===== config.mk =====
export PLATFORM = ihp-sg13g2
export DESIGN_NAME = fetch_sequencer
export DESIGN_NICKNAME = d
export VERILOG_FILES = /design/src/rtl/fetch_seq_pkg.sv /design/src/rtl/fetch_sequencer_return_stack.sv /design/src/rtl/fetch_sequencer.sv
export SDC_FILE = /design/constraint.sdc
export NUM_CORES = 1
export LEC_CHECK = 0
export ABC_AREA = 1
export BUFFER_PORTS_ARGS = -buffer_cell sg13g2_buf_2
export CAP_MARGIN = 20
export CORE_ASPECT_RATIO = 2
export CORE_UTILIZATION = 40
export DETAILED_ROUTE_END_ITERATION = 8
export REMOVE_ABC_BUFFERS = 1
export SLEW_MARGIN = 0
export SYNTH_ARGS = -nofsm -noshare
export SYNTH_HDL_FRONTEND = slang
export SYNTH_HIERARCHICAL = 1
export SYNTH_SLANG_ARGS = --single-unit
export TNS_END_PERCENT = 50

===== constraint.sdc =====
create_clock -name clk -period 1.8 [get_ports clk]
set_input_delay 0 -clock clk [delete_from_list [all_inputs] [get_ports clk]]
set_output_delay 0 -clock clk [all_outputs]
set_load 0.01 [all_outputs]

===== src/rtl/fetch_seq_pkg.sv =====
// fetch_seq_pkg: opcode constants and state type shared by the fetch sequencer
package fetch_seq_pkg;
  localparam int OPC_MSB = 15;
  localparam int OPC_LSB = 9;
  localparam logic [6:0] LRLI_OP = 7'b1000010;
  localparam logic [6:0] CALL_OP = 7'b1001110;
  localparam logic [6:0] RET_OP = 7'b1001111;
  typedef enum logic {FETCH, EXT} state_t;
endpackage


===== src/rtl/fetch_sequencer_return_stack.sv =====
// return_stack: small LIFO of return addresses; pushes when full are dropped, pops when empty read zero
module return_stack #(
  parameter int DEPTH = 4,
  parameter int WIDTH = 8
) (
  input  logic             clk,
  input  logic             rst_n,
  input  logic             push,
  input  logic             pop,
  input  logic [WIDTH-1:0] din,
  output logic [WIDTH-1:0] dout,
  output logic             full,
  output logic             empty
);
  localparam int AW = $clog2(DEPTH);
  logic [WIDTH-1:0] mem [DEPTH];
  logic [AW:0] count;
  logic [AW-1:0] top;
  assign top = count[AW-1:0] - AW'(1);
  assign full = count == (AW+1)'(DEPTH);
  assign empty = count == '0;
  assign dout = empty ? '0 : mem[top];
  // entry storage needs no reset; only the occupancy count defines validity
  always_ff @(posedge clk)
    if (push && !full) mem[count[AW-1:0]] <= din;
  // occupancy tracking; overflowing pushes and underflowing pops leave it unchanged
  always_ff @(posedge clk or negedge rst_n)
    if (!rst_n) count <= '0;
    else if (push && !full) count <= count + (AW+1)'(1);
    else if (pop && !empty) count <= count - (AW+1)'(1);
endmodule


===== src/rtl/fetch_sequencer.sv =====
// fetch_sequencer: PC/ROM fetch with LRLI assembly, local CALL/RET and execute redirect
module fetch_sequencer #(
  parameter int RAS_DEPTH = 4
) (
  input  logic        clk,
  input  logic        rst_n,
  output logic [7:0]  pc,
  input  logic [15:0] rom_data,
  output logic [15:0] ir_out,
  output logic [15:0] ext_out,
  output logic [7:0]  ir_pc,
  output logic        ir_valid,
  input  logic        ir_ready,
  input  logic        redirect_valid,
  input  logic [7:0]  redirect_pc,
  output logic        ras_err
);
  import fetch_seq_pkg::*;
  state_t state;
  logic fe, push, pop, full, empty;
  logic [6:0] opc;
  logic [7:0] pc_inc, ras_top;
  assign fe = !ir_valid || ir_ready;
  assign opc = rom_data[OPC_MSB:OPC_LSB];
  assign pc_inc = pc + 8'd1;
  assign push = state == FETCH && fe && !redirect_valid && opc == CALL_OP;
  assign pop = state == FETCH && fe && !redirect_valid && opc == RET_OP;
  return_stack #(.DEPTH(RAS_DEPTH), .WIDTH(8)) u_ras (
    .clk   (clk),
    .rst_n (rst_n),
    .push  (push),
    .pop   (pop),
    .din   (pc_inc),
    .dout  (ras_top),
    .full  (full),
    .empty (empty)
  );
  // fetch state machine: redirect wins, EXT completes an LRLI, FETCH captures when the slot frees
  always_ff @(posedge clk or negedge rst_n)
    if (!rst_n) begin
      state <= FETCH;
      pc <= '0;
      ir_out <= '0;
      ext_out <= '0;
      ir_pc <= '0;
      ir_valid <= 1'b0;
      ras_err <= 1'b0;
    end else begin
      ras_err <= ras_err || (push && full) || (pop && empty);
      if (redirect_valid) begin
        pc <= redirect_pc;
        ir_valid <= 1'b0;
        state <= FETCH;
      end else if (state == EXT) begin
        ext_out <= rom_data;
        pc <= pc_inc;
        ir_valid <= 1'b1;
        state <= FETCH;
      end else if (fe) begin
        ir_out <= rom_data;
        ir_pc <= pc;
        ext_out <= '0;
        pc <= opc == CALL_OP ? rom_data[7:0] : opc == RET_OP ? ras_top : pc_inc;
        ir_valid <= opc != LRLI_OP;
        state <= opc == LRLI_OP ? EXT : FETCH;
      end
    end
endmodule


==> results.cfg <==
[timing]
hold_viol_final = 0
worstMarginPinSlew_ps = 383
max_slew_margin_pct = 84.7
fin_skew_ps = 5.10
period_needed_ps = 1540
worst_hold_slack_ps = 32.0
setup-violations-final = 0
slew_violations = 0
finalCritPeriodShare_pct = 85.6
worst_slack_ps = 260
fmax_mhz = 649
drv_fanout = 1
rsz0062_at_grt = false
setup-tns-final_ps = 0

[floorplanning]
fp-row-count = 50
die-area_mm2 = 0.0299
die_y_um = 228
start_util_pct = 40.9
dieWidth_um = 131
coreArea_mm2 = 0.0181
taps = 0
num_io_pins = 78

[synth]
synthSimpleGateAreaFrac_pct = 19.1
ys.flop_type = dfrbpq_1
seq_area_frac_synth_pct = 56.8
ys_types = 28
yosys_warnings = 4
ys_ff_latch = 86
synthesis.area_mm2 = 0.00741
syn_avg_cell_area_um2 = 16.0
netlist_instances = 464
synth_comb_area_leader = simple AND/OR/NAND/NOR gates
synth_mux_area_share_pct = 0.490
synth-xor-area-share_pct = 0.392
synth-compound-area-share_pct = 15.8

[global_routing]
grt_pass1_vias = 3556
grt.overflow.total = 0
grt_pass1_wl_um = 24000
grt_max_degree = 17
gr-usage-all-layers_pct = 7.32
grt_antenna_before_repair = 0

[drt]
wl_per_cell_um = 24.4
wl_um = 15600
viasPerCell = 5.67
dr.pass1.iters = 4
via_count = 3627
drcViolationCount = 0
ant_nets = 0
drtIter0Drc = 189

[power_and_ir_drop]
p_seq_share_pct = 53.4
p_int_mw = 4.28
p_switching_mw = 0.973
pwr_density_cell_mw_per_mm2 = 550
ir_worst_vdd_mv = 7.03
swShare_pct = 18.5
p_leak_nw = 595
clkPwrFrac_pct = 37.2
power_mw = 5.25
power_frac_comb_pct = 9.4

[cts]
cts.clk_slew.worst_paths_ps = 30
clkLatencyLatePin_ps = 290
ctsRootBufferMaster = buf_8
cts.sinks = 86
htree_levels = 4
cts_made_buffers = 17
cts_tree = built
post-cts-setup-buffers = 0
clockBufferDepth = 2

[cells_and_area]
syn_to_final_growth_pct = 28.9
final-seq-area_mm2 = 0.00421
fillers = 1025
multi_input_area_mm2 = 0.00265
n_antenna_cell = 0
layout-drive-gt1-share_pct = 18.4
nets = 660

[placement]
place_ws_ps = 235
hpwl_um = 12200
gp_congestion = 0.486
numPortBuffers = 77

[status]
violations = max-fanout violations
status = finished with violations

[worst_setup_path]
path_cells = nor2_2 > inv_1 > nor2_2 > inv_1 > nor2_1 > buf_1 > nand2_2 > buf_1 > o21ai_1
crit_fanout = 8
criticalPathCategory = reg -> reg
critical-path-top-delay-family = buffers and inverters
cp-start-kind = flop
crit_arrival_ps = 1690
worstPathRequired_ps = 1950
critPathSlowestCell = dfrbpq_1
crit_path_end_kind = flop
worst-path-buf-inv = 4
max_stage_delay_ps = 220

[worst_hold_path]
hold_class = in -> reg

[flow_run]
cap_viol_max_count = 0
==> state kept, by name, indices dropped and copies added (netlist names) <==
| register | cells |
|---|---|
| u_ras/mem | 32 |
| ext_out | 16 |
| ir_out | 16 |
| ir_pc | 8 |
| pc | 8 |
| u_ras/count | 3 |
| ir_valid | 1 |
| ras_err | 1 |
| state | 1 |
==> cell families (layout without fill, tap and decap cells) <==
group / count (synthesis) / count (layout)
simple gates: 179 / 179
compound gates: 124 / 124
flops: 86 / 86
buf+inv: 70 / 215
xor+xnor: 2 / 2
mux: 2 / 2
other cells: 1 / 32
==> layout make-up <==
cell class,count,share of cell area (%)
clock buffer,17,7.84
clock inverter,10,0.569
inverter,50,2.98
multi-input combinational,307,27.7
sequential,86,44.1
tie,32,2.43
timing repair buffer,138,14.4
==> worst reg2reg max path, delay by kind of cell (launching register included) <==
kind	cells	stage delay, ps
buf+inv	4	560
simple gates	4	470
flops	1	220
compound gates	1	140
==> synth_stat cells (3+ instances only) <==
master,count,area [µm²]
a21o_1,3,38.1
a21oi_1,48,435
a22oi_1,18,195
buf_2,11,99.8
buf_8,5,118
dfrbpq_1,86,4210
inv_1,47,256
nand2_1,93,675
nand2_2,9,98.0
nand3_1,8,72.6
nand4_1,3,32.7
nor2_1,50,363
nor2_2,5,54.4
nor2b_1,4,36.3
o21ai_1,55,499
==> through the flow <==
stage,utilization (%),instances,cell area [µm²]
2_1_floorplan,-,475,7380
3_3_place_gp,46.0,588,8340
3_5_place_dp,46.0,588,8340
4_1_cts,52.7,640,9550
5_1_grt,52.7,640,9560
6_report,52.7,640,9560
==> worst paths after layout <==
| check | startpoint | to | slack [ps] | cells past startpoint |
|---|---|---|---|---|
| worst min register to register | ext_out[15]$_DFFE_PN0P_ | ext_out[15]$_DFFE_PN0P_ | 290 | 2 |
| worst min-delay path | redirect_pc[6] | pc[6]$_DFFE_PN0P_ | 30 | 5 |
| worst max register to register | state$_DFF_PN0_ | u_ras/mem[1][3]$_DFFE_PP_ | 260 | 9 |
| worst max-delay path | state$_DFF_PN0_ | u_ras/mem[1][3]$_DFFE_PP_ | 260 | 9 |
| max in group asynchronous | rst_n | u_ras/count[0]$_DFFE_PN0P_ | 1350 | 3 |
| min in group asynchronous | rst_n | pc[0]$_DFFE_PN0P_ | 90 | 2 |
==> cell usage in the layout (no fill, tap or decap) <==
cell | netlist | final
nand2_1 | 93 | 93
dfrbpq_1 | 86 | 86
buf_2 | 11 | 80
inv_1 | 47 | 57
o21ai_1 | 55 | 55
nor2_1 | 50 | 49
a21oi_1 | 48 | 48
buf_1 | 2 | 33
tiehi | 1 | 32
dlygate4sd3_1 | 0 | 25
a22oi_1 | 18 | 18
buf_16 | 0 | 16
nand2_2 | 9 | 9
nand3_1 | 8 | 8
nor2_2 | 5 | 6
nor2b_1 | 4 | 4
nand4_1 | 3 | 3
a21o_1 | 3 | 3
xnor2_1 | 2 | 2
inv_4 | 2 | 2
mux2_1 | 2 | 2
nor2b_2 | 2 | 2
nor3_2 | 1 | 1
nand2b_1 | 1 | 1
and2_1 | 1 | 1
nor3_1 | 1 | 1
nand3b_1 | 1 | 1
buf_8 | 5 | 1
inv_2 | 1 | 1
==> power by group through the flow <==
stage          clock network, mW  registers, mW  logic (mW)
6_report                    1.95           2.81       0.495
5_1_grt                     2.04           2.82       0.552
4_1_cts                     1.98           2.81       0.495
3_5_place_dp                   0           2.83       0.460
3_3_place_gp                   0           2.83       0.453
2_1_floorplan                  0           2.83       0.219
==> routing by layer <==
metal   vias to the layer above  GRT usage (%)  routed length (µm)
Metal2                     1641           21.6                9290
Metal4                        2          0.142                 550
Metal1                     1899              -                   -
Metal3                       85           9.19                5750
Metal5                        -              0                   3
==> repair_timing <==
item	CTS	global route
endpoints found under the hold margin	39	0
resized for setup	0	2
hold buffers	25	0
setup endpoints to repair	0	1
(Power assumes the default switching activity.)
